===== src/rtl/mmio_timer.sv =====
// mmio_timer: Avalon-MM RISC-V machine timer with one-wait-state reads
module mmio_timer #(
   parameter int ADDR_W     = 8,
   parameter int PRESCALE_W = 16
) (
   input  logic              clk,
   input  logic              rst,
   input  logic [ADDR_W-1:0] address,
   input  logic              read,
   input  logic              write,
   input  logic [31:0]       writedata,
   input  logic [3:0]        byteenable,
   output logic [31:0]       readdata,
   output logic              waitrequest,
   output logic              timer_irq
);
   typedef enum logic {S_IDLE, S_RESP} state_t;
   state_t                r_state, w_state_nxt;
   logic [63:0]           r_mtime, r_mtimecmp, w_mtime_inc, w_mtime_nxt;
   logic [PRESCALE_W-1:0] r_pcnt, r_prescale;
   logic [1:0]            r_ctrl;
   logic [31:0]           r_hi_shadow, r_readdata_q, w_rdata, w_word;
   logic                  w_tick, w_wr, w_rd;

   function automatic logic [31:0] merge(input logic [31:0] old, input logic [31:0] d, input logic [3:0] be);
      logic [31:0] m;
      m = old;
      for (int i = 0; i < 4; i++) if (be[i]) m[8*i+:8] = d[8*i+:8];
      return m;
   endfunction

   assign w_word      = 32'(address) >> 2;
   assign w_rd        = (r_state == S_IDLE) && read;
   assign w_wr        = write && !read;
   assign w_tick      = r_ctrl[0] && (r_pcnt == r_prescale);
   assign w_mtime_inc = r_mtime + 64'(w_tick);
   assign readdata    = r_readdata_q;

   // Bus write/read overlap is a host bug; the read wins and the write is dropped
   assert property (@(posedge clk) disable iff (rst) !(read && write));

   // Read FSM next state and stall: one wait cycle per accepted read
   always_comb begin
      w_state_nxt = w_rd ? S_RESP : S_IDLE;
      waitrequest = w_rd;
   end

   // Register file read decode; mtime_hi returns the shadow captured by the last mtime_lo read
   always_comb begin
      w_rdata = '0;
      case (w_word)
         32'd0:   w_rdata = r_mtime[31:0];
         32'd1:   w_rdata = r_hi_shadow;
         32'd2:   w_rdata = r_mtimecmp[31:0];
         32'd3:   w_rdata = r_mtimecmp[63:32];
         32'd4:   w_rdata = 32'(r_ctrl);
         32'd5:   w_rdata = 32'(r_prescale);
         default: w_rdata = '0;
      endcase
   end

   // Written mtime bytes override the ticked value; unwritten bytes keep the increment
   always_comb begin
      w_mtime_nxt[31:0]  = (w_wr && w_word == 32'd0) ? merge(w_mtime_inc[31:0], writedata, byteenable) : w_mtime_inc[31:0];
      w_mtime_nxt[63:32] = (w_wr && w_word == 32'd1) ? merge(w_mtime_inc[63:32], writedata, byteenable) : w_mtime_inc[63:32];
   end

   // Read FSM state register
   always_ff @(posedge clk or posedge rst) begin
      if (rst) r_state <= S_IDLE;
      else     r_state <= w_state_nxt;
   end

   // Timer state, prescaler, compare register, control and interrupt
   always_ff @(posedge clk or posedge rst) begin
      if (rst) begin
         r_mtime    <= '0;
         r_pcnt     <= '0;
         r_mtimecmp <= '1;
         r_ctrl     <= '0;
         r_prescale <= '0;
         timer_irq  <= 1'b0;
      end else begin
         r_mtime <= w_mtime_nxt;
         r_pcnt  <= (w_wr && w_word == 32'd5) ? '0 : !r_ctrl[0] ? r_pcnt : w_tick ? '0 : r_pcnt + 1'b1;
         if (w_wr && w_word == 32'd2) r_mtimecmp[31:0]  <= merge(r_mtimecmp[31:0], writedata, byteenable);
         if (w_wr && w_word == 32'd3) r_mtimecmp[63:32] <= merge(r_mtimecmp[63:32], writedata, byteenable);
         if (w_wr && w_word == 32'd4) r_ctrl     <= 2'(merge(32'(r_ctrl), writedata, byteenable));
         if (w_wr && w_word == 32'd5) r_prescale <= PRESCALE_W'(merge(32'(r_prescale), writedata, byteenable));
         timer_irq <= r_ctrl[1] && (r_mtime >= r_mtimecmp);
      end
   end

   // Read data capture in the wait cycle; an mtime_lo read snapshots the high word
   always_ff @(posedge clk or posedge rst) begin
      if (rst) begin
         r_readdata_q <= '0;
         r_hi_shadow  <= '0;
      end else if (w_rd) begin
         r_readdata_q <= w_rdata;
         if (w_word == 32'd0) r_hi_shadow <= r_mtime[63:32];
      end
   end
endmodule

===== config.mk =====
export PLATFORM = ihp-sg13g2
export DESIGN_NAME = mmio_timer
export DESIGN_NICKNAME = d
export VERILOG_FILES = /design/src/rtl/mmio_timer.sv
export SDC_FILE = /design/constraint.sdc
export NUM_CORES = 1
export LEC_CHECK = 0
export BUFFER_PORTS_ARGS = -buffer_cell sg13g2_buf_2
export CAP_MARGIN = 30
export CORE_MARGIN = 30
export CORE_UTILIZATION = 66
export CTS_CLUSTER_DIAMETER = 100
export DETAILED_ROUTE_END_ITERATION = 16
export PLACE_DENSITY = 0.88
export SKIP_LAST_GASP = 1
export SYNTH_ARGS = -nofsm -noshare
export SYNTH_HDL_FRONTEND = slang
export SYNTH_SLANG_ARGS = --single-unit
export TNS_END_PERCENT = 1

===== constraint.sdc =====
create_clock -name clk -period 8.3 [get_ports clk]
set_clock_uncertainty 0.2 [all_clocks]
set_input_delay 1.66 -clock clk [delete_from_list [all_inputs] [get_ports clk]]
set_output_delay 1.66 -clock clk [all_outputs]
set_load 0.01 [all_outputs]

==> reports/results.txt, run 1 <==
Final cell count without fillers - 1498
CTS tree - done
Global placer's final weighted congestion - 0.508
HPWL after DPL - 37000 um
Detailed-route wire length - 49200 um
RSZ-0062 raised after global routing - no
Area growth, synth to finish - 6.87%
Global-route wire length before repair - 74300 um
Post-synthesis instance area - 0.0235 sq mm
Design Area, Final - 0.0251 sq mm
Ports - 82
Setup Crit Path Kind - in -> out
CP max FO - 8
Final setup TNS - 0 ns
Slew at the pin closest to its max-slew limit - 1.06 ns
Power per cell area - 113 mW/mm^2
Core Rows - 49
Relative slew slack - 57.8%
Die W - 249 um
Net count reported at finish - 1544
Post-DR vias/cell - 7.18
Sequential standard cell area - 0.0112 sq mm
Final WS setup - 3.99 ns
Total grt overflow - 0
Initial DRC Count - 749
Antenna diode count - 0
Critical path buffers and inverters - 3
Detail Route Antenna Nets - 0
Clock sink total - 228
Number of maximum-capacitance violations - 0
Unique cell type count in the Yosys netlist - 33
Share of layout cells above drive strength 1 - 8.68%
Global router's overall resource usage - 10.3%
Number of max-fanout violations in the final report - 0
Final standard cell utilization of the core - 72.1%
Post-CTS repair timing setup buffer count - 0
Crit path launch type - input port
Via count of the first global-routing pass - 10.2k
CTS Buf Count - 38
Startpoint of the worst-slack reg-to-reg timing path - r_mtime[10]
Detailed-route via count - 10.8k
Starting density of the core - 67.4%
Most frequent CP cell - buf_2
Highest-delay cell along the critical path - inv_1
Yosys warns - 1
Worst reg2reg setup slack - 5.55 ns
Critical Path RT - 6.44 ns
Taps Inserted - 0
Worst setup path startpoint - read
Die footprint - 0.0619 sq mm
Cell chain of the critical path - buf_2 > nand2b_1 > inv_1 > buf_2
# H-tree levels - 3
Final hold violation count - 0
Leakage - 797 nW
Hold Path Origin - readdata[1]
Clk Latency, worst-skew pair - 0.29 ns
Tcrit/Tclk final - 51.9%
CTS root buffer - buf_8
Outcome - completed
Placed cell count - 1456
Kind of cell adding the most delay to the critical path - buffers and inverters
WL per Instance - 32.8 um
Number of nets produced by synthesis - 1454
Maximum achievable frequency - 232 MHz
Post-Syn Area per Cell - 16.7 sq um
Endpoint class of the critical path - output pin
Placement-stage worst setup slack - 3.95 ns
Predominant post-synthesis flop cell - dfrbpq_1
Gate count of the mapped netlist - 1406
Chip Height - 249 um
Largest net degree at the start of global routing - 9
VDD IR-drop max - 1.79 mV
Input/output buffers - 79
Classification of the worst-slack hold path - reg -> reg
Total core area - 0.0349 sq mm
Proportion of synthesized chip area in sequential cells - 47.5%
Register bit count reported by yosys - 228
CTS Buffer Depth - 3
CP Data Arrival Time - 2.45 ns
Clock transition at path regs - 0.03 ns
Biggest cell delay along the critical path - 0.33 ns
First-pass iteration count of the detailed router - 5
Final slew viol count - 0
Final-layout fill cell count - 1431
DRC - 0
Area post-placement - 0.0234 sq mm
Multi-input gate area - 0.0104 sq mm
Cts repair resizes - 0
Cts hold-fix bufs - 0
Number of setup violations in the final report - 0
Antenna violations before repair - 0
Shortest clock period the worst path allows after layout - 4.31 ns
## synth_stat cells (5+ instances only)
cell	number	area [sq um]
buf_8	18	425
nand2_1	128	929
a221oi_1	41	595
o21ai_1	119	1080
dfrbpq_1	228	11200
nor2b_1	6	54.4
a22oi_1	45	488
buf_4	14	203
or2_1	14	127
and3_1	9	114
nor2_1	126	914
a21oi_1	93	844
nand3_1	51	463
xnor2_1	63	914
a21o_1	5	63.5
inv_1	69	376
nor3_1	20	181
mux2_1	83	1510
nand4_1	31	337
and4_1	13	189
nor4_1	9	98.0
and2_1	19	172
buf_2	10	90.7
xor2_1	58	842
nand2b_1	9	81.6
nand3b_1	7	88.9
buf_1	97	704
## logic make-up (layout without fill, tap and decap cells)
| group | after synthesis | in the layout | share of synthesized area [%] |
|---|---|---|---|
| multiplexers | 83 | 83 | 6.41 |
| flip-flops | 228 | 228 | 47.5 |
| AND/OR/NAND/NOR | 459 | 459 | 17.1 |
| AO/OA/AOI/OAI | 303 | 303 | 13.1 |
| XOR/XNOR | 121 | 121 | 7.47 |
| buffers and inverters | 212 | 304 | 8.42 |
## report_power, final
| group | internal, mW | switching [mW] |
|---|---|---|
| combinational | 0.107 | 0.132 |
| clock | 0.639 | 0.327 |
| sequential | 1.57 | 0.0608 |
## metrics by stage
stage | hold WS, ns | power (mW)
2_1_floorplan | 0.0721 | 1.81
5_1_grt | 0.114 | 2.90
4_1_cts | 0.0928 | 2.83
6_report | 0.0989 | 2.83
3_5_place_dp | 0.0846 | 1.87
3_3_place_gp | 0.0780 | 1.86
## worst paths after layout
| check | endpoint | cells after the start |
|---|---|---|
| min | readdata[1] | 2 |
| min in group asynchronous | r_mtime[60] | 2 |
| max | waitrequest | 4 |
| max in group asynchronous | r_mtime[12] | 9 |
| max reg2reg | r_mtime[42] | 8 |
| min reg2reg | readdata[1] | 2 |
## flip-flops by register name, indices dropped and copies added, names as in the netlist
signal	count
r_mtime	64
r_mtimecmp	64
r_hi_shadow	32
readdata	32
r_pcnt	16
r_prescale	16
r_ctrl	2
r_state	1
timer_irq	1
## worst register-to-register path, delay by kind of cell, from the launching register on
kind	cells	stage delay, ns
AND/OR/NAND/NOR	6	1.97
flip-flops	1	0.27
AO/OA/AOI/OAI	1	0.10
XOR/XNOR	1	0.07
## area by class of cell
class	count	share of cell area, %
Clock buffer	41	6.62
Clock inverter	1	0.0433
Sequential cell	228	44.5
Multi-Input combinational cell	966	41.2
Inverter	69	1.50
Timing Repair Buffer	193	6.15
## routing by layer
layer / wire (um) / global-route usage, % / vias to the layer above
Metal1: - / - / 5206
Metal2: 24400 / 26.4 / 4986
Metal3: 21000 / 15.5 / 560
Metal4: 3690 / 0.554 / 7
Metal5: 30 / 0 / -
## cell usage in the layout (no fill, tap or decap), drive strengths merged, types with 14 or more instances in the layout
cell type    n
buf        234
dfrbpq     228
nand2      128
nor2       126
o21ai      119
a21oi       93
mux2        83
inv         70
xnor2       63
xor2        58
nand3       51
a22oi       45
a221oi      41
nand4       31
nor3        24
and2        19
and4        15
or2         14
Power figures use the tool's default switching activity.
==> inputs of run 2 (changes only) <==
--- a/config.mk
+++ b/config.mk
@@ -8,10 +8,10 @@
 export BUFFER_PORTS_ARGS = -buffer_cell sg13g2_buf_2
 export CAP_MARGIN = 30
 export CORE_MARGIN = 30
-export CORE_UTILIZATION = 66
+export CORE_UTILIZATION = 61
 export CTS_CLUSTER_DIAMETER = 100
 export DETAILED_ROUTE_END_ITERATION = 16
-export PLACE_DENSITY = 0.88
+export PLACE_DENSITY = 0.82
 export SKIP_LAST_GASP = 1
 export SYNTH_ARGS = -nofsm -noshare
 export SYNTH_HDL_FRONTEND = slang
==> constraint.sdc (replaced) <==
create_clock -name clk -period 4.45 [get_ports clk]
set_clock_uncertainty 0.2 [all_clocks]
set_input_delay 0.89 -clock clk [delete_from_list [all_inputs] [get_ports clk]]
set_output_delay 0.89 -clock clk [all_outputs]
set_load 0.01 [all_outputs]
==> reports/results.txt, run 2 (synthesis gave the netlist of run 1 again) <==
WL per Instance - 31.0 um
Chip Height - 256 um
Setup Crit Path Kind - in -> reg
Maximum achievable frequency - 360 MHz
Post-CTS repair timing setup buffer count - 0
Detailed-route via count - 10.4k
CTS Buf Count - 38
Total grt overflow - 0
Global placer's final weighted congestion - 0.495
Share of layout cells above drive strength 1 - 8.74%
Cts hold-fix bufs - 0
First-pass iteration count of the detailed router - 4
Startpoint of the worst-slack reg-to-reg timing path - r_mtime[5]
Largest net degree at the start of global routing - 9
Outcome - completed
Clock sink total - 228
CP Data Arrival Time - 2.74 ns
Total core area - 0.0378 sq mm
Number of maximum-capacitance violations - 0
Reg2reg path depth - 8
Final standard cell utilization of the core - 66.6%
CTS root buffer - buf_8
Tcrit/Tclk final - 62.4%
Top Usage Layer GRT - Metal2
Shortest clock period the worst path allows after layout - 2.78 ns
Taps Inserted - 0
Final hold violation count - 0
Crit path launch type - input port
Leakage - 959 nW
Leading cell types in the layout, fill and taps excluded - dfrbpq_1, nand2_1, nor2_1
DRC - 0
Post-DR vias/cell - 6.95
Number of max-fanout violations in the final report - 0
Clk Latency, worst-skew pair - 0.29 ns
Detail Route Antenna Nets - 0
Cts repair resizes - 0
Slew at the pin closest to its max-slew limit - 0.501 ns
Endpoint class of the critical path - flop
Input/output buffers - 79
Net count reported at finish - 1545
# H-tree levels - 3
Worst Hold Path Cells - 2
Die W - 256 um
VDD IR-drop max - 9.30 mV
Antenna diode count - 0
HPWL after DPL - 35800 um
Die footprint - 0.0657 sq mm
Global-route wire length before repair - 71000 um
GR Util Metal4 - 0.269%
Core Rows - 51
Leading registers by flop count - r_mtime: 64 flops, r_mtimecmp: 64 flops
Ports - 82
Metal2 usage in global routing - 22.8%
Final slew viol count - 0
CP max FO - 8
Final setup TNS - 0 ns
Most common library cell in the layout ignoring fill and taps - dfrbpq_1
CTS tree - done
Endpoint of the worst register-to-register path - r_mtime[42]
Antenna violations before repair - 0
Min-Delay Endpoint - r_mtimecmp[0]
Worst reg2reg setup slack - 1.77 ns
Area growth, synth to finish - 6.91%
Clock transition at path regs - 0.02 ns
Worst setup path startpoint - address[6]
Global router's overall resource usage - 9.13%
Initial DRC Count - 713
Starting density of the core - 62.3%
Critical Path RT - 4.41 ns
Number of setup violations in the final report - 0
Via count of the first global-routing pass - 10.0k
Power per cell area - 210 mW/mm^2
CTS Buffer Depth - 3
Classification of the worst-slack hold path - reg -> reg
Hold Path Origin - r_mtimecmp[0]
RSZ-0062 raised after global routing - no
Metal3 track utilization from global routing - 14.3%
Detailed-route wire length - 46500 um
Relative slew slack - 80.0%
[run 2: changes by cell type in the layout (fill, tap and decap cells not counted), sizes merged]
| cell | change |
|---|---|
| buf | +1 |
[run 2: critical path: stages]
cell and delay (ns):
buf_2 0.06, or4_1 0.31, nor2_1 0.33, buf_1 0.25, buf_1 0.24, nand3_1 0.15
buf_1 0.17, buf_1 0.18, nor2_1 0.09, a21oi_1 0.05
[run 2: through the flow]
step / std cells / hold WS, ns / cell area, sq um / power [mW] / setup slack [ns]
after floorplan: 1406 / 0.0721 / 23500 / 3.36 / 1.20
after global placement: 1457 / 0.0795 / 23500 / 3.46 / 1.47
after detailed placement: 1457 / 0.0942 / 23500 / 3.48 / 1.44
after CTS: 1499 / 0.105 / 25100 / 5.27 / 1.70
after global routing: 1499 / 0.120 / 25100 / 5.40 / 1.55
final: 1499 / 0.107 / 25100 / 5.27 / 1.67
[run 2: routing by layer]
layer,share of wire (%),vias up,wire length (um)
Metal4,4.7,2,2160
Metal1,-,5201,-
Metal3,44,336,20700
Metal5,0.0043,-,2
Metal2,51,4878,23700
[run 2: worst max-delay path by stage]
stage	end	slack [ns]	depth (start not counted)
2_1_floorplan	r_ctrl[0]	1.20	1
3_3_place_gp	r_mtimecmp[6]	1.47	13
3_5_place_dp	r_mtime[5]	1.44	10
4_1_cts	waitrequest	1.70	4
5_1_grt	r_mtime[42]	1.55	8
6_report	r_mtime[6]	1.67	10
[run 2: area by class of cell]
type                    count  area, sq um
clock inverters             1         10.9
multi-input cells         966        10400
clock buffers              41         1660
repair buffers            194         1550
inverters                  69          377
flip-flops and latches    228        11200
fillers                  1751        12600
[run 2: power breakdown]
part | switching [mW] | internal, mW | total (mW)
registers | 0.107 | 2.92 | 3.03
logic | 0.241 | 0.200 | 0.441
clock network | 0.610 | 1.19 | 1.80
total | 0.958 | 4.32 | 5.27
==> inputs of run 3 (changes only) <==
--- a/config.mk
+++ b/config.mk
@@ -5,13 +5,14 @@
 export SDC_FILE = /design/constraint.sdc
 export NUM_CORES = 1
 export LEC_CHECK = 0
+export ABC_AREA = 1
 export BUFFER_PORTS_ARGS = -buffer_cell sg13g2_buf_2
 export CAP_MARGIN = 30
 export CORE_MARGIN = 30
 export CORE_UTILIZATION = 61
 export CTS_CLUSTER_DIAMETER = 100
 export DETAILED_ROUTE_END_ITERATION = 16
-export PLACE_DENSITY = 0.82
+export PLACE_DENSITY = 0.83
 export SKIP_LAST_GASP = 1
 export SYNTH_ARGS = -nofsm -noshare
 export SYNTH_HDL_FRONTEND = slang
==> constraint.sdc (replaced) <==
create_clock -name clk -period 2.8 [get_ports clk]
set_clock_uncertainty 0.2 [all_clocks]
set_input_delay 0.56 -clock clk [delete_from_list [all_inputs] [get_ports clk]]
set_output_delay 0.56 -clock clk [all_outputs]
set_load 0.01 [all_outputs]
==> reports/results.txt, run 3 <==
Most used standard cell by instance count after synthesis - nand2_1
Post-Syn Area per Cell - 14.3 sq um
Critical Path RT - 2.77 ns
Global router's overall resource usage - 10.3%
Taps Inserted - 0
Leading registers by flop count - r_mtime: 64 flops, r_mtimecmp: 64 flops
Largest net degree at the start of global routing - 9
Number of nets produced by synthesis - 1640
Hold Path Origin - readdata[12]
Most common library cells after synthesis - nand2_1, dfrbpq_1, inv_1
Final slew viol count - 0
Worst Hold Path Cells - 2
Proportion of synthesized chip area in sequential cells - 49.0%
Global-route wire length before repair - 78300 um
Unique cell type count in the Yosys netlist - 31
Detailed-route via count - 12.1k
Worst setup path startpoint - r_prescale[0]
WL per Instance - 29.0 um
Initial DRC Count - 854
Endpoint of the worst register-to-register path - r_mtime[62]
Most common library cell in the layout ignoring fill and taps - nand2_1
Number of maximum-capacitance violations - 0
Critical path buffers and inverters - 3
Slew at the pin closest to its max-slew limit - 0.454 ns
Outcome - completed
Detailed-route wire length - 51600 um
Setup Crit Path Kind - reg -> reg
Net count reported at finish - 1827
Clock sink total - 228
DRC - 0
Final cell count without fillers - 1781
Register bit count reported by yosys - 228
Detail Route Antenna Nets - 0
Ports - 82
Highest-delay cell along the critical path - nor3_1
Total grt overflow - 0
RSZ-0062 raised after global routing - yes
CTS root buffer - buf_8
Reg2reg path depth - 19
Final hold violation count - 0
Share of layout cells above drive strength 1 - 9.66%
Die W - 253 um
CTS tree - done
Die footprint - 0.0641 sq mm
Shortest clock period the worst path allows after layout - 2.63 ns
Total power draw - 8.18 mW
Number of setup violations in the final report - 0
Synth top area share - 49.0%
Classification of the worst-slack hold path - reg -> reg
CP max FO - 5
Placed cell count - 1737
Cell chain of the critical path - inv_2 > nor2_1 > nor2_1 > nand2_1 > nor2_2 > nand2_2 > nor2_2 > nand4_1 > buf_1 > nor3_1 > buf_1 > nand4_1 > nor3_2 > nand4_1 > nor3_1 > nand3_1 > nand2_1 > nand3_1 > nand2_1
# H-tree levels - 3
Post-DR vias/cell - 6.82
Post-synthesis cell type with the largest combined area - dfrbpq_1
Startpoint of the worst-slack reg-to-reg timing path - r_prescale[0]
VDD IR-drop max - 6.74 mV
Global placer's final weighted congestion - 0.510
Min-Delay Endpoint - readdata[12]
Number of max-fanout violations in the final report - 0
CTS Buffer Depth - 3
Clk Latency, worst-skew pair - 0.30 ns
Area growth, synth to finish - 12.6%
Antenna diode count - 0
Post-synthesis instance area - 0.0228 sq mm
Area post-placement - 0.0239 sq mm
Leading cell types in the layout, fill and taps excluded - nand2_1, dfrbpq_1, inv_1
Crit path launch type - flop
Tcrit/Tclk final - 94.1%
HPWL after DPL - 40600 um
Cts hold-fix bufs - 0
Kind of cell adding the most delay to the critical path - simple AND/OR/NAND/NOR gates
Input/output buffers - 79
Total core area - 0.0372 sq mm
Predominant post-synthesis flop cell - dfrbpq_1
Chip Height - 253 um
Via count of the first global-routing pass - 11.4k
First-pass iteration count of the detailed router - 4
Maximum achievable frequency - 380 MHz
CP Data Arrival Time - 2.61 ns
Antenna violations before repair - 0
Power per cell area - 319 mW/mm^2
Starting density of the core - 61.2%
Most area-consuming cells after synthesis - dfrbpq_1, nand2_1, o21ai_1
Yosys warns - 1
Biggest cell delay along the critical path - 0.26 ns
Leakage - 890 nW
CTS Buf Count - 38
Core Rows - 51
Gate count of the mapped netlist - 1592
Design Area, Final - 0.0256 sq mm
Endpoint class of the critical path - flop
Relative slew slack - 81.9%
Clock transition at path regs - 0.02 ns
Worst reg2reg setup slack - 0.17 ns
==> run 3: changes by cell type in the layout (fill, tap and decap cells not counted), sizes merged, moves of 26 or more <==
cell | previous run | this run
o21ai | 119 | 194
inv | 70 | 212
nor3 | 24 | 55
xor2 | 58 | 6
mux2 | 83 | 3
buf | 235 | 261
nor2 | 126 | 170
nand2 | 128 | 286
==> run 3: worst max path at each step <==
stage,to,cells after the start
3_3_place_gp,r_mtime[60],22
5_1_grt,r_mtime[62],19
6_report,r_mtime[62],19
4_1_cts,r_mtime[60],22
3_5_place_dp,r_mtime[60],18
2_1_floorplan,r_mtime[55],18
==> run 3: routing by layer <==
layer	vias up	wire [um]	global-route usage (%)	part of all wire, %
Metal5	-	95	0	0.18
Metal4	22	4670	1.01	9.1
Metal3	718	21100	15.0	41
Metal2	5565	25700	26.4	50
Metal1	5841	-	-	-
==> run 3: stage by stage <==
stage | hold WS [ns] | worst slack [ns] | utilization (%) | setup TNS [ns]
6_report | 0.0855 | 0.166 | 68.9 | 0
5_1_grt | 0.0963 | -0.0707 | 68.9 | -0.131
4_1_cts | 0.0878 | 0.0736 | 68.8 | 0
3_5_place_dp | 0.0801 | 0.130 | 64.3 | 0
3_3_place_gp | 0.0761 | 0.204 | 64.3 | 0
2_1_floorplan | 0.0558 | 0.500 | - | 0
==> run 3: kinds of logic (layout without fill, tap and decap cells) <==
group / after synthesis / after routing / synth area share (%)
buffers and inverters: 284 / 473 / 7.88
DFF: 228 / 228 / 49.0
muxes: 3 / 3 / 0.239
xor gates and xnor gates: 51 / 51 / 3.25
and+or+nand+nor: 656 / 656 / 23.4
AOI/OAI and AO/OA: 370 / 370 / 16.2
==> run 3: area by class of cell <==
class	count	area, sq um
clock inverter	1	10.9
multi-input combinational	1080	9830
clock buffer	41	1660
inverter	211	1180
timing repair buffer	220	1790
fill	1737	11600
sequential	228	11200
==> run 3: power breakdown <==
part,switching [mW],internal (mW)
sequential,0.131,4.62
clock,0.968,1.90
combinational,0.363,0.212
total,1.46,6.72
==> run 3: what timing repair did <==
action	in CTS	in global routing
setup buffers	0	2
endpoints found under the setup margin	0	8
gates resized for setup	0	2
==> run 3: worst min-delay path: cells and delay by family (launching register included) <==
kind / cells / cell delay (ns)
flip-flops: 1 / 0.17
AND/OR/NAND/NOR: 1 / 0.04
AO/OA/AOI/OAI: 1 / 0.04
